===== src/rtl/id_control_stage_pkg.sv =====
// Shared encodings for the ID control stage and the downstream ALU control decoder.
// Both ends import this package so opcode, ALUOp and Funct values cannot drift apart.
package id_control_stage_pkg;

    localparam logic [6:0] OPC_RTYPE  = 7'b0110011;
    localparam logic [6:0] OPC_LOAD   = 7'b0000011;
    localparam logic [6:0] OPC_STORE  = 7'b0100011;
    localparam logic [6:0] OPC_BRANCH = 7'b1100011;
    localparam logic [6:0] OPC_OPIMM  = 7'b0010011;

    typedef enum logic [1:0] {
        ALUOP_ADD   = 2'b00,
        ALUOP_SUB   = 2'b01,
        ALUOP_FUNCT = 2'b10
    } alu_op_e;

    // Funct is {instr[30], funct3}
    localparam logic [3:0] FUNCT_ADD = 4'b0000;
    localparam logic [3:0] FUNCT_SUB = 4'b1000;
    localparam logic [3:0] FUNCT_AND = 4'b0111;
    localparam logic [3:0] FUNCT_OR  = 4'b0110;

    typedef struct packed {
        logic reg_write;
        logic mem_read;
        logic mem_write;
        logic mem_to_reg;
        logic alu_src;
        logic branch;
    } ctrl_t;

    localparam ctrl_t CTRL_NONE = '0;

    function automatic logic [3:0] funct_of(input logic [31:0] instr);
        return {instr[30], instr[14:12]};
    endfunction

    function automatic logic rtype_funct_legal(input logic [3:0] funct);
        logic ok;
        case (funct)
            FUNCT_ADD, FUNCT_SUB, FUNCT_AND, FUNCT_OR: ok = 1'b1;
            default:                                   ok = 1'b0;
        endcase
        return ok;
    endfunction

endpackage


===== src/rtl/id_control_stage_imm_gen.sv =====
// Immediate generator: picks the I/S/B field layout from the opcode and sign-extends
// from instr[31]; R-type and unknown opcodes produce zero.
module imm_gen
    import id_control_stage_pkg::*;
(
    input  logic [31:0] instr,
    output logic [63:0] imm
);

    logic [6:0] opcode;
    logic       sign;
    logic       unused_fields;

    assign opcode = instr[6:0];
    assign sign   = instr[31];
    // rs1 and funct3 never contribute to an immediate
    assign unused_fields = ^instr[19:12];

    always_comb begin
        imm = '0;
        case (opcode)
            OPC_LOAD, OPC_OPIMM: imm = {{52{sign}}, instr[31:20]};
            OPC_STORE:           imm = {{52{sign}}, instr[31:25], instr[11:7]};
            OPC_BRANCH:          imm = {{51{sign}}, instr[31], instr[7],
                                        instr[30:25], instr[11:8], 1'b0};
            default:             imm = '0;
        endcase
    end

endmodule


===== src/rtl/id_control_stage.sv =====
// ID-stage control decode with a one-cycle ID/EX output register, bubble/stall/flush
// handling, a sticky illegal-instruction flag and a count of loaded instructions.
module id_control_stage
    import id_control_stage_pkg::*;
(
    input  logic        clk,
    input  logic        reset,
    input  logic [31:0] if_id_instr,
    input  logic        if_id_valid,
    input  logic        stall,
    input  logic        flush,
    output logic [1:0]  ALUOp,
    output logic [3:0]  Funct,
    output logic        RegWrite,
    output logic        MemRead,
    output logic        MemWrite,
    output logic        MemtoReg,
    output logic        ALUSrc,
    output logic        Branch,
    output logic [4:0]  rs1,
    output logic [4:0]  rs2,
    output logic [4:0]  rd,
    output logic [63:0] imm,
    output logic        id_ex_valid,
    output logic        illegal_sticky,
    output logic [31:0] instr_count
);

    logic [6:0]  dec_opcode;
    logic [3:0]  dec_funct;
    logic [63:0] dec_imm;
    ctrl_t       dec_ctrl;
    alu_op_e     dec_alu_op;
    logic        dec_legal;

    alu_op_e     alu_op_q,  alu_op_d;
    logic [3:0]  funct_q,   funct_d;
    ctrl_t       ctrl_q,    ctrl_d;
    logic [4:0]  rs1_q,     rs1_d;
    logic [4:0]  rs2_q,     rs2_d;
    logic [4:0]  rd_q,      rd_d;
    logic [63:0] imm_q,     imm_d;
    logic        valid_q,   valid_d;
    logic        sticky_q,  sticky_d;
    logic [31:0] instr_count_q, instr_count_d;

    assign dec_opcode = if_id_instr[6:0];
    assign dec_funct  = funct_of(if_id_instr);

    imm_gen u_imm_gen (
        .instr (if_id_instr),
        .imm   (dec_imm)
    );

    always_comb begin
        dec_ctrl   = CTRL_NONE;
        dec_alu_op = ALUOP_ADD;
        dec_legal  = 1'b1;
        case (dec_opcode)
            OPC_RTYPE: begin
                dec_ctrl.reg_write = 1'b1;
                dec_alu_op         = ALUOP_FUNCT;
                // only instr[30] of funct7 may be set
                dec_legal = (if_id_instr[31] == 1'b0) &&
                            (if_id_instr[29:25] == 5'b00000) &&
                            rtype_funct_legal(dec_funct);
            end
            OPC_LOAD: begin
                dec_ctrl.reg_write  = 1'b1;
                dec_ctrl.mem_read   = 1'b1;
                dec_ctrl.mem_to_reg = 1'b1;
                dec_ctrl.alu_src    = 1'b1;
            end
            OPC_STORE: begin
                dec_ctrl.mem_write = 1'b1;
                dec_ctrl.alu_src   = 1'b1;
            end
            OPC_BRANCH: begin
                dec_ctrl.branch = 1'b1;
                dec_alu_op      = ALUOP_SUB;
            end
            OPC_OPIMM: begin
                dec_ctrl.reg_write = 1'b1;
                dec_ctrl.alu_src   = 1'b1;
            end
            default: dec_legal = 1'b0;
        endcase
    end

    // Next-state selection: flush beats stall beats load; reset is handled in the register.
    always_comb begin
        alu_op_d      = alu_op_q;
        funct_d       = funct_q;
        ctrl_d        = ctrl_q;
        rs1_d         = rs1_q;
        rs2_d         = rs2_q;
        rd_d          = rd_q;
        imm_d         = imm_q;
        valid_d       = valid_q;
        sticky_d      = sticky_q;
        instr_count_d = instr_count_q;

        if (flush || (!stall && !(if_id_valid && dec_legal))) begin
            alu_op_d = ALUOP_ADD;
            funct_d  = '0;
            ctrl_d   = CTRL_NONE;
            rs1_d    = '0;
            rs2_d    = '0;
            rd_d     = '0;
            imm_d    = '0;
            valid_d  = 1'b0;
            if (!flush && if_id_valid) begin
                sticky_d = 1'b1;
            end
        end else if (!stall) begin
            alu_op_d      = dec_alu_op;
            funct_d       = dec_funct;
            ctrl_d        = dec_ctrl;
            rs1_d         = if_id_instr[19:15];
            rs2_d         = if_id_instr[24:20];
            rd_d          = if_id_instr[11:7];
            imm_d         = dec_imm;
            valid_d       = 1'b1;
            instr_count_d = instr_count_q + 32'd1;
        end
    end

    always_ff @(posedge clk) begin
        if (!reset) begin
            alu_op_q      <= ALUOP_ADD;
            funct_q       <= '0;
            ctrl_q        <= CTRL_NONE;
            rs1_q         <= '0;
            rs2_q         <= '0;
            rd_q          <= '0;
            imm_q         <= '0;
            valid_q       <= 1'b0;
            sticky_q      <= 1'b0;
            instr_count_q <= '0;
        end else begin
            alu_op_q      <= alu_op_d;
            funct_q       <= funct_d;
            ctrl_q        <= ctrl_d;
            rs1_q         <= rs1_d;
            rs2_q         <= rs2_d;
            rd_q          <= rd_d;
            imm_q         <= imm_d;
            valid_q       <= valid_d;
            sticky_q      <= sticky_d;
            instr_count_q <= instr_count_d;
        end
    end

    assign ALUOp          = alu_op_q;
    assign Funct          = funct_q;
    assign RegWrite       = ctrl_q.reg_write;
    assign MemRead        = ctrl_q.mem_read;
    assign MemWrite       = ctrl_q.mem_write;
    assign MemtoReg       = ctrl_q.mem_to_reg;
    assign ALUSrc         = ctrl_q.alu_src;
    assign Branch         = ctrl_q.branch;
    assign rs1            = rs1_q;
    assign rs2            = rs2_q;
    assign rd             = rd_q;
    assign imm            = imm_q;
    assign id_ex_valid    = valid_q;
    assign illegal_sticky = sticky_q;
    assign instr_count    = instr_count_q;

endmodule


===== config.mk =====
export PLATFORM = asap7
export DESIGN_NAME = id_control_stage
export DESIGN_NICKNAME = d
export VERILOG_FILES = /design/src/rtl/id_control_stage_pkg.sv /design/src/rtl/id_control_stage_imm_gen.sv /design/src/rtl/id_control_stage.sv
export SDC_FILE = /design/constraint.sdc
export NUM_CORES = 1
export LEC_CHECK = 0
export ABC_AREA = 1
export ABC_CLOCK_PERIOD_IN_PS = 280
export BUFFER_PORTS_ARGS = -buffer_cell BUFx2_ASAP7_75t_R
export CELL_PAD_IN_SITES_DETAIL_PLACEMENT = 0
export CELL_PAD_IN_SITES_GLOBAL_PLACEMENT = 1
export CORE_MARGIN = 1
export CORE_UTILIZATION = 36
export CORNER = TC
export CTS_CLUSTER_DIAMETER = 30
export DETAILED_ROUTE_END_ITERATION = 6
export PLACE_DENSITY = 0.82
export SLEW_MARGIN = 40
export SYNTH_ARGS = -nofsm -noshare
export SYNTH_HDL_FRONTEND = slang
export SYNTH_SLANG_ARGS = --single-unit

===== constraint.sdc =====
# times in ps, capacitances in fF
create_clock -name clk -period 280 [get_ports clk]
set_input_delay 42 -clock clk [delete_from_list [all_inputs] [get_ports clk]]
set_output_delay 42 -clock clk [all_outputs]
set_load 0.5 [all_outputs]

# Yosys cells after proc, flatten, opt, wreduce, memory -nomap -nowiden
# Index checks and enable logic that the tools add are counted.
# W data, S select, Z words.
# word_totals
mem_bits_rw	0
inputBits	37
romBits	0
n_memories	0
latchBits	0
output_inout_bits	125
register_bits	124
wordCells	56
# classes
magnitude_cmp	0
bitwise	4
n_reduce_logical	19
n_div	0
addsub	1
n_mul	0
shift	0
mux	10
n_eq_ne	8
# op_table
op	count
$pmux W64 S3	1
$add A32 B1 Y32 const B	1
$eq A7 B6 Y1 const B	2
$eq A4 B3 Y1 const B	2
$reduce_or A4 Y1	2
$eq A7 B2 Y1 const B	1
$eq A7 B5 Y1 const B	1
$eq A7 B7 Y1 const B	1
$mux W1	7
$reduce_or A3 Y1	2
$logic_and A1 B1 Y1	5
$logic_not A5 Y1	1
$eq A4 B4 Y1 const B	1
$logic_not A4 Y1	1
$not A1 Y1	4
$pmux W2 S2	1
$reduce_and A2 Y1	2
$reduce_or A2 Y1	2
$logic_not A1 Y1	3
$pmux W1 S2	1
$logic_or A1 B1 Y1	1

# Longest topological paths before layout
# Gate-level depths: netlist of run 1.
# depth
ltp_word	12
ltp_mapped	11
depth_no_buf	10

# Cells and area by module
# A second synthesis of run 1 with hierarchy kept.
# hier_totals
cells_unflattened	915
area_unflattened_um2	109.175
# modules_own_cells
module	cells_per_inst	seq_area_each_um2	n_inst	area_each_um2
id_control_stage	818	35.867	1	99.654
imm_gen	97	0.000	1	9.521

# Worst setup path before layout of run 1
# OpenSTA, ideal clock, no wires.
# synth_timing
path_type	reg-to-reg
from	register instr_count_q[0] (netlist: instr_count[0])
to	register instr_count_q[20] (netlist: instr_count[20])
stages_incl_launch_ff	9
setup_time_ps	21.6
arrival_time_ps	263.3
setup_slack_ps	-4.9
period_less_slack_ps	284.9
required_time_ps	258.4
path_buffers	0
cell_sequence	DFFHQNx1 NOR2x2 NAND2x2 NOR2x2 NAND3x1 NOR2x1 XOR2x2 NAND2x1 AOI21x1
# synth_via
elab_chain_cells	1
# synth_rtl
item	line	rtl
start, declared	id_control_stage.sv:45	logic [31:0] instr_count_q, instr_count_d;
start signal, assigned	id_control_stage.sv:150	instr_count_q <= instr_count_d;
$add A32 B1 Y32	id_control_stage.sv:124	instr_count_d = instr_count_q + 32'd1;
# Every way passes these cells.
# A chain may end at the register's enable or synchronous reset.

# Worst setup path in the final report of run 1
# layout_timing
from	register instr_count_q[1] (netlist: instr_count[1])
to	register instr_count_q[29] (netlist: instr_count[29])
# Same word-level chain as after synthesis.

==> results.toml, run 1 <==
[status]
status = "completed"

[clock_network]
clk_latency_ps = 65
tritoncts_num_sinks = 72
max_h_tree_level = 3
clk_transition_reported_paths_ps = 28
cts_tree = "done"
cts.root.buffer_cell = "BUFx4_ASAP7_75t_R"
numCtsBuffers = 9
clockBufferDepth = 2

[timing]
timing.clock.skew_ps = 4.414
fin_crit_sh = 0.9612
worst_pin_slew_ps = 143.8
timing.final.crit_period_ps = 269.1
timing_hold_violations_final = 0
unrepaired_setup_endpoints_after_global_routing = "true"
drv_slew = 0
highest_clock_rate_mhz = 3715
setup_viol_count_final = 0
timing.max_slew.rel_slack = 0.5506

[grt]
m2_usage = 0.1427
grt_most_used_layer = "M2"
total_routing_usage_gr = 0.07111
grt_start_max_net_pins = 38
groute.layer.m4.usage = 0.03913
grt_pass1_vias = 4714
grt_overflow_total = 0
wire_length_of_the_first_global_routing_pass_um = 2225
gr-usage-m3 = 0.1425

[power_and_ir_drop]
power_density_relative_to_cell_area_mw_per_mm2 = 7928
vdd_ir_drop_max_mv = 2.984
leakagePower_nw = 78.39

[placed_design]
number_of_placed_instances_taps_included = 780
place_area_um2 = 76.73
place.detailed.hpwl_um = 1095
place_congestion = 0.5641
numPortBuffers = 161

[detailed_routing]
wl_m4_um = 152
iter_0_drt_violations = 85
post-route-drc-count = 0
ant_nets = 0
detailedRoute.firstPassIterationCount = 4
detail_route.wirelength.m2_um = 499
detail_route.wl_per_cell_um = 1.688
route.final.wire_length_um = 1357
routed-via-count = 4815
m3WireLength_um = 636
route.detailed.vias_per_inst = 5.989

[finish]
final_instance_area_um2 = 80.32
drive_gt1_frac = 0.4150
layout.filler_cells = 888
layout-area-overhead-vs-synth_pct = 23.99
post_layout_nonfiller_instances = 804
final_net_count = 738
antenna_cells_inserted = 0
regArea_um2 = 21.00
multiInputGateArea_um2 = 34.42

[synth]
syn-cell-area_um2 = 64.78
synth_top_cells_by_count = "INVx1_ASAP7_75t_R, DFFHQNx1_ASAP7_75t_R, NAND2x1_ASAP7_75t_R, NOR2x1_ASAP7_75t_R, BUFx2_ASAP7_75t_R"
yosys.cell_count.top_type = "INVx1_ASAP7_75t_R"
avg_inst_size_synth_um2 = 0.1145
synth_cell_type_count = 29
synth_area_leader_cell = "DFFHQNx1_ASAP7_75t_R"
async_reset_ff_frac = 0
yosysWarningCount = 1
ys_dominant_reg_cell = "DFFHQNx1_ASAP7_75t_R"
gate_count_after_technology_mapping = 566
mappedNetlistNets = 603
post-synth-top-area-fraction = 0.3241
synth_sequential_area_ratio = 0.3241
synth_area_leaders = "DFFHQNx1_ASAP7_75t_R, NAND2x1_ASAP7_75t_R, NOR2x1_ASAP7_75t_R"
synth.ff_latch_count = 72

[worst_setup_path]
worstSetupStartpointType = "flip-flop"
critical_path_peak_fanout = 5
critPathCaptureType = "flip-flop"
crit_arrival_ps = 320
critPathRequiredTime_ps = 331
timing.setup.critical_path_class = "reg2reg"

[die]
rows = 49
floorplan.initialDensity = 0.3671
placeableCoreArea_um2 = 176.5
die-height_um = 15.41
die-area_um2 = 237.6
design.portCount = 162
die_width_um = 15.41

[flow_run]
max_cap_viol_count = 0

[worst_hold_path]
worstHoldPathType = "in2reg"
## final timing paths
| path | start | end | slack (ps) | cells past startpoint |
|---|---|---|---|---|
| min | if_id_instr[19] | rs1[4] | 13 | 4 |
| max | instr_count[1] | instr_count[29] | 11 | 9 |
| min reg2reg | id_ex_valid | id_ex_valid | 52 | 1 |
| max reg2reg | instr_count[1] | instr_count[29] | 11 | 9 |
## area by class of cell
type | instances | share of cell area
multi-input cells | 330 | 0.4286
flip-flops and latches | 72 | 0.2614
repair buffers | 196 | 0.1891
inverters | 92 | 0.05083
well taps | 98 | 0.03558
clock buffers | 12 | 0.02378
clock inverters | 4 | 0.01071
## logic make-up after synthesis
kind of cell / share of synthesized area
buf+inv: 0.1494
flops: 0.3241
compound gates: 0.2008
simple gates: 0.2960
xor+xnor: 0.02971
## metal layers
metal  vias up  part of all wire
M1        1972                 -
M2        2456              0.37
M3         283              0.47
M4         104              0.11
M5           0             0.051
M6           0                 0
M7           -                 0
## cells in the final DEF (no fill, tap or decap), types with 8 or more instances in the layout
cell | Yosys | final
BUFx4_ASAP7_75t_R | 0 | 9
AO21x1_ASAP7_75t_R | 12 | 12
BUFx6f_ASAP7_75t_R | 1 | 8
XOR2x2_ASAP7_75t_R | 12 | 12
BUFx2_ASAP7_75t_R | 65 | 166
NAND2x1_ASAP7_75t_R | 71 | 70
BUFx3_ASAP7_75t_R | 4 | 22
OA21x2_ASAP7_75t_R | 36 | 36
NOR2x1_ASAP7_75t_R | 71 | 71
OR3x1_ASAP7_75t_R | 9 | 9
AND3x1_ASAP7_75t_R | 12 | 12
OAI21x1_ASAP7_75t_R | 14 | 14
AND2x2_ASAP7_75t_R | 18 | 18
INVx1_ASAP7_75t_R | 91 | 90
DFFHQNx1_ASAP7_75t_R | 72 | 72
AOI21x1_ASAP7_75t_R | 40 | 40
## state kept, by name, indices dropped and copies added, names as in the netlist
register	count
instr_count	32
imm	13
rd	5
rs1	5
rs2	5
Funct	4
ALUOp	2
ALUSrc	1
MemWrite	1
MemtoReg	1
RegWrite	1
id_ex_valid	1
illegal_sticky	1
## stage by stage
step / util / hold WS (ps) / setup TNS, ps / setup WS (ps) / power, mW
after floorplan: - / 49.39 / 0 / 1.172 / 0.3568
final: 0.4552 / 13.22 / 0 / 10.86 / 0.6368
after CTS: 0.4526 / 11.49 / 0 / 4.567 / 0.6409
after global placement: 0.4349 / 52.78 / -0.1075 / -0.1075 / 0.3757
after detailed placement: 0.4349 / 52.57 / -3.184 / -3.184 / 0.3759
after global routing: 0.4552 / 9.831 / -3.001 / -3.001 / 0.6520
## power breakdown
part,switching (mW),internal (mW),total (mW)
logic,0.0315,0.0248,0.0564
registers,0.00154,0.305,0.307
clock network,0.128,0.145,0.273
total,0.161,0.475,0.637
## worst max-delay path, cell delays in order (launching register included)
cell and delay, ps:
DFFHQNx1_ASAP7_75t_R 69, NOR2x2_ASAP7_75t_R 20, NAND2x2_ASAP7_75t_R 22, NOR2x1_ASAP7_75t_R 28
AND2x2_ASAP7_75t_R 38, NAND2x1_ASAP7_75t_R 20, NOR2x1_ASAP7_75t_R 15, AOI21x1_ASAP7_75t_R 15
OAI21x1_ASAP7_75t_R 13, AOI21x1_ASAP7_75t_R 12
## repair_timing
action,in CTS,in global routing
hold buffers,5,0
resized for setup,0,2
setup buffers,0,3
hold endpoints to repair,5,0
setup endpoints to repair,0,6
(Power assumes the default switching activity.)
==> run 2: changes to the inputs <==
--- a/config.mk
+++ b/config.mk
@@ -5,17 +5,16 @@
 export SDC_FILE = /design/constraint.sdc
 export NUM_CORES = 1
 export LEC_CHECK = 0
-export ABC_AREA = 1
 export ABC_CLOCK_PERIOD_IN_PS = 280
 export BUFFER_PORTS_ARGS = -buffer_cell BUFx2_ASAP7_75t_R
 export CELL_PAD_IN_SITES_DETAIL_PLACEMENT = 0
 export CELL_PAD_IN_SITES_GLOBAL_PLACEMENT = 1
-export CORE_MARGIN = 1
-export CORE_UTILIZATION = 36
+export CORE_MARGIN = 0.5
+export CORE_UTILIZATION = 35
 export CORNER = TC
 export CTS_CLUSTER_DIAMETER = 30
 export DETAILED_ROUTE_END_ITERATION = 6
-export PLACE_DENSITY = 0.82
+export PLACE_DENSITY = 0.81
 export SLEW_MARGIN = 40
 export SYNTH_ARGS = -nofsm -noshare
 export SYNTH_HDL_FRONTEND = slang
==> run 2 against run 1 <==
Effect of this change:
- the flow now finishes with violations (setup timing)
- critical path depth is 3 lower
- combinational power is 4.4% higher
- clock-buffer cell count is 2 higher
- sequential share of layout area hardly changed
- first-iteration DRC count is 72% higher
==> results.toml, run 2 <==
[status]
status = "finished, violations left"
violations = "setup timing"

[die]
placeableCoreArea_um2 = 182.3
die-area_um2 = 212.3
design.portCount = 162
die_width_um = 14.57
rows = 50
floorplan.initialDensity = 0.3536
die-height_um = 14.57

[synth]
post-synth-top-area-fraction = 0.3258
synth_top_cells_by_count = "INVx1_ASAP7_75t_R, BUFx2_ASAP7_75t_R, DFFHQNx1_ASAP7_75t_R"
avg_inst_size_synth_um2 = 0.1143
syn-cell-area_um2 = 64.44
synth.ff_latch_count = 72
yosys.cell_count.top_type = "INVx1_ASAP7_75t_R"
synth_area_leaders = "DFFHQNx1_ASAP7_75t_R, BUFx2_ASAP7_75t_R, AND2x2_ASAP7_75t_R"
mappedNetlistNets = 601
ys_dominant_reg_cell = "DFFHQNx1_ASAP7_75t_R"
yosysWarningCount = 1
async_reset_ff_frac = 0
synth_area_leader_cell = "DFFHQNx1_ASAP7_75t_R"
synth_cell_type_count = 30
gate_count_after_technology_mapping = 564
synth_sequential_area_ratio = 0.3258

[clock_network]
cts_hold_buffers = 0
numCtsBuffers = 9
clockBufferDepth = 2
clk_transition_reported_paths_ps = 25
clk_latency_ps = 64
cts_tree = "done"
tritoncts_num_sinks = 72
cts.root.buffer_cell = "BUFx4_ASAP7_75t_R"
max_h_tree_level = 3

[worst_setup_path]
cpLargestDelayFamily = "simple AND/OR/NAND/NOR gates"
critPathRequiredTime_ps = 332
timing.setup.critical_path_class = "reg2reg"
critical_path.max_stage_delay_ps = 64
critical_path_peak_fanout = 4
worst_path_buffer_plus_inverter_count = 1
worstSetupStartpointType = "flip-flop"
ordered_cell_list_for_the_critical_path = "OR5x1 > BUFx3 > OR2x2 > AOI211x1 > AND5x1 > OA21x2"
crit_arrival_ps = 338
crit_path_top_delay_cell = "OR5x1_ASAP7_75t_R"
critPathCaptureType = "flip-flop"

[timing]
drv_slew = 0
timing.final.crit_period_ps = 285.1
setup_viol_count_final = 5
unrepaired_setup_endpoints_after_global_routing = "true"
timing.clock.skew_ps = 4.161
highest_clock_rate_mhz = 3508
timing_hold_violations_final = 0
fin_crit_sh = 1.018
setup_ws_ps = -5.075
worst_pin_slew_ps = 88.90
timing.max_slew.rel_slack = 0.7222

[worst_hold_path]
worstHoldPathType = "in2reg"

[finish]
final_instance_area_um2 = 80.26
antenna_cells_inserted = 0
largest_register_ffs = 32
drive_gt1_frac = 0.4950
postLayoutCoreUtil = 0.4404
highest_count_cells_in_the_layout_ignoring_fill_and_taps = "BUFx2_ASAP7_75t_R, INVx1_ASAP7_75t_R, DFFHQNx1_ASAP7_75t_R, AND2x2_ASAP7_75t_R, BUFx3_ASAP7_75t_R"
layout-area-overhead-vs-synth_pct = 24.55
most_common_cell_after_layout_fill_and_taps_aside = "BUFx2_ASAP7_75t_R"
final_net_count = 739
post_layout_nonfiller_instances = 807

[placed_design]
numPortBuffers = 161
place.detailed.hpwl_um = 1129
number_of_placed_instances_taps_included = 788
place_congestion = 0.5722
placement_stage_worst_setup_slack_ps = -4.556
place_area_um2 = 77.59

[grt]
grt_pass1_vias = 5150
grt_overflow_total = 0
total_routing_usage_gr = 0.08499
grt_start_max_net_pins = 39
wire_length_of_the_first_global_routing_pass_um = 2360

[detailed_routing]
wl_m4_um = 170
detail_route.wirelength.m2_um = 549
post-route-drc-count = 0
m3WireLength_um = 670
iter_0_drt_violations = 146
routed-via-count = 5373
detailedRoute.firstPassIterationCount = 3
route.detailed.vias_per_inst = 6.658
detail_route.wl_per_cell_um = 1.808
ant_nets = 0
route.final.wire_length_um = 1459

[power_and_ir_drop]
power_share_of_the_clock_group = 0.407
p_sw_mw = 0.1478
int_pwr_mw = 0.4678
vdd_ir_drop_max_mv = 2.370
leakagePower_nw = 85.88
sequential_share_of_power = 0.497
power.combinational.fraction = 0.096
switching_share = 0.2400
power_density_relative_to_cell_area_mw_per_mm2 = 7671

[flow_run]
max_cap_viol_count = 0
run 2: per-layer routing:
metal  GRT usage  share of wire
M2        0.1869           0.38
M4       0.04419           0.12
M3        0.1559           0.46
M6             0        0.00069
M5       0.03132          0.047
M7             0              0
run 2: final timing paths:
kind	startpoint	endpoint	slack, ps	cells after the start
worst max-delay path	instr_count[4]	instr_count[13]	-5	6
worst min-delay path	if_id_instr[18]	rs1[3]	9	3
worst max register to register	instr_count[4]	instr_count[13]	-5	6
worst min register to register	illegal_sticky	illegal_sticky	54	1
run 2: layout make-up:
class,instances,area [µm²]
Clock buffer,14,1.954
Clock inverter,2,0.1750
Fill cell,977,102.0
Inverter,88,3.878
Multi-Input combinational cell,313,33.04
Sequential cell,72,21.00
Tap cell,100,2.916
Timing Repair Buffer,218,17.31
run 2: tightest hold or removal path: stages:
cell                delay [ps]
BUFx2_ASAP7_75t_R           15
AO21x1_ASAP7_75t_R          18
OA21x2_ASAP7_75t_R          15
run 2: stage by stage:
stage / hold WS (ps) / total power [mW] / TNS (ps)
2_1_floorplan: 51.67 / 0.3574 / -66.75
3_3_place_gp: 54.22 / 0.3773 / -0.1618
3_5_place_dp: 54.57 / 0.3780 / -11.25
4_1_cts: 7.040 / 0.6174 / -5.044
5_1_grt: 3.805 / 0.6311 / -58.20
6_report: 9.440 / 0.6157 / -11.32
run 2: repair_timing:
action | in CTS | in global routing
resized for setup | 0 | 6
pin swaps | 0 | 10
setup buffers | 0 | 3
setup endpoints to repair | 2 | 18
run 2: kinds of logic after synthesis:
group,after synthesis,synth area share
buf+inv,179,0.1645
simple gates,193,0.2957
flops,72,0.3258
compound gates,120,0.2140
run 2: power by group through the flow:
stage	Combinational, mW	Clock [mW]	Sequential [mW]
2_1_floorplan	0.0381	0	0.319
5_1_grt	0.0616	0.263	0.306
3_5_place_dp	0.0586	0	0.319
3_3_place_gp	0.0580	0	0.319
4_1_cts	0.0587	0.252	0.306
6_report	0.0589	0.251	0.306
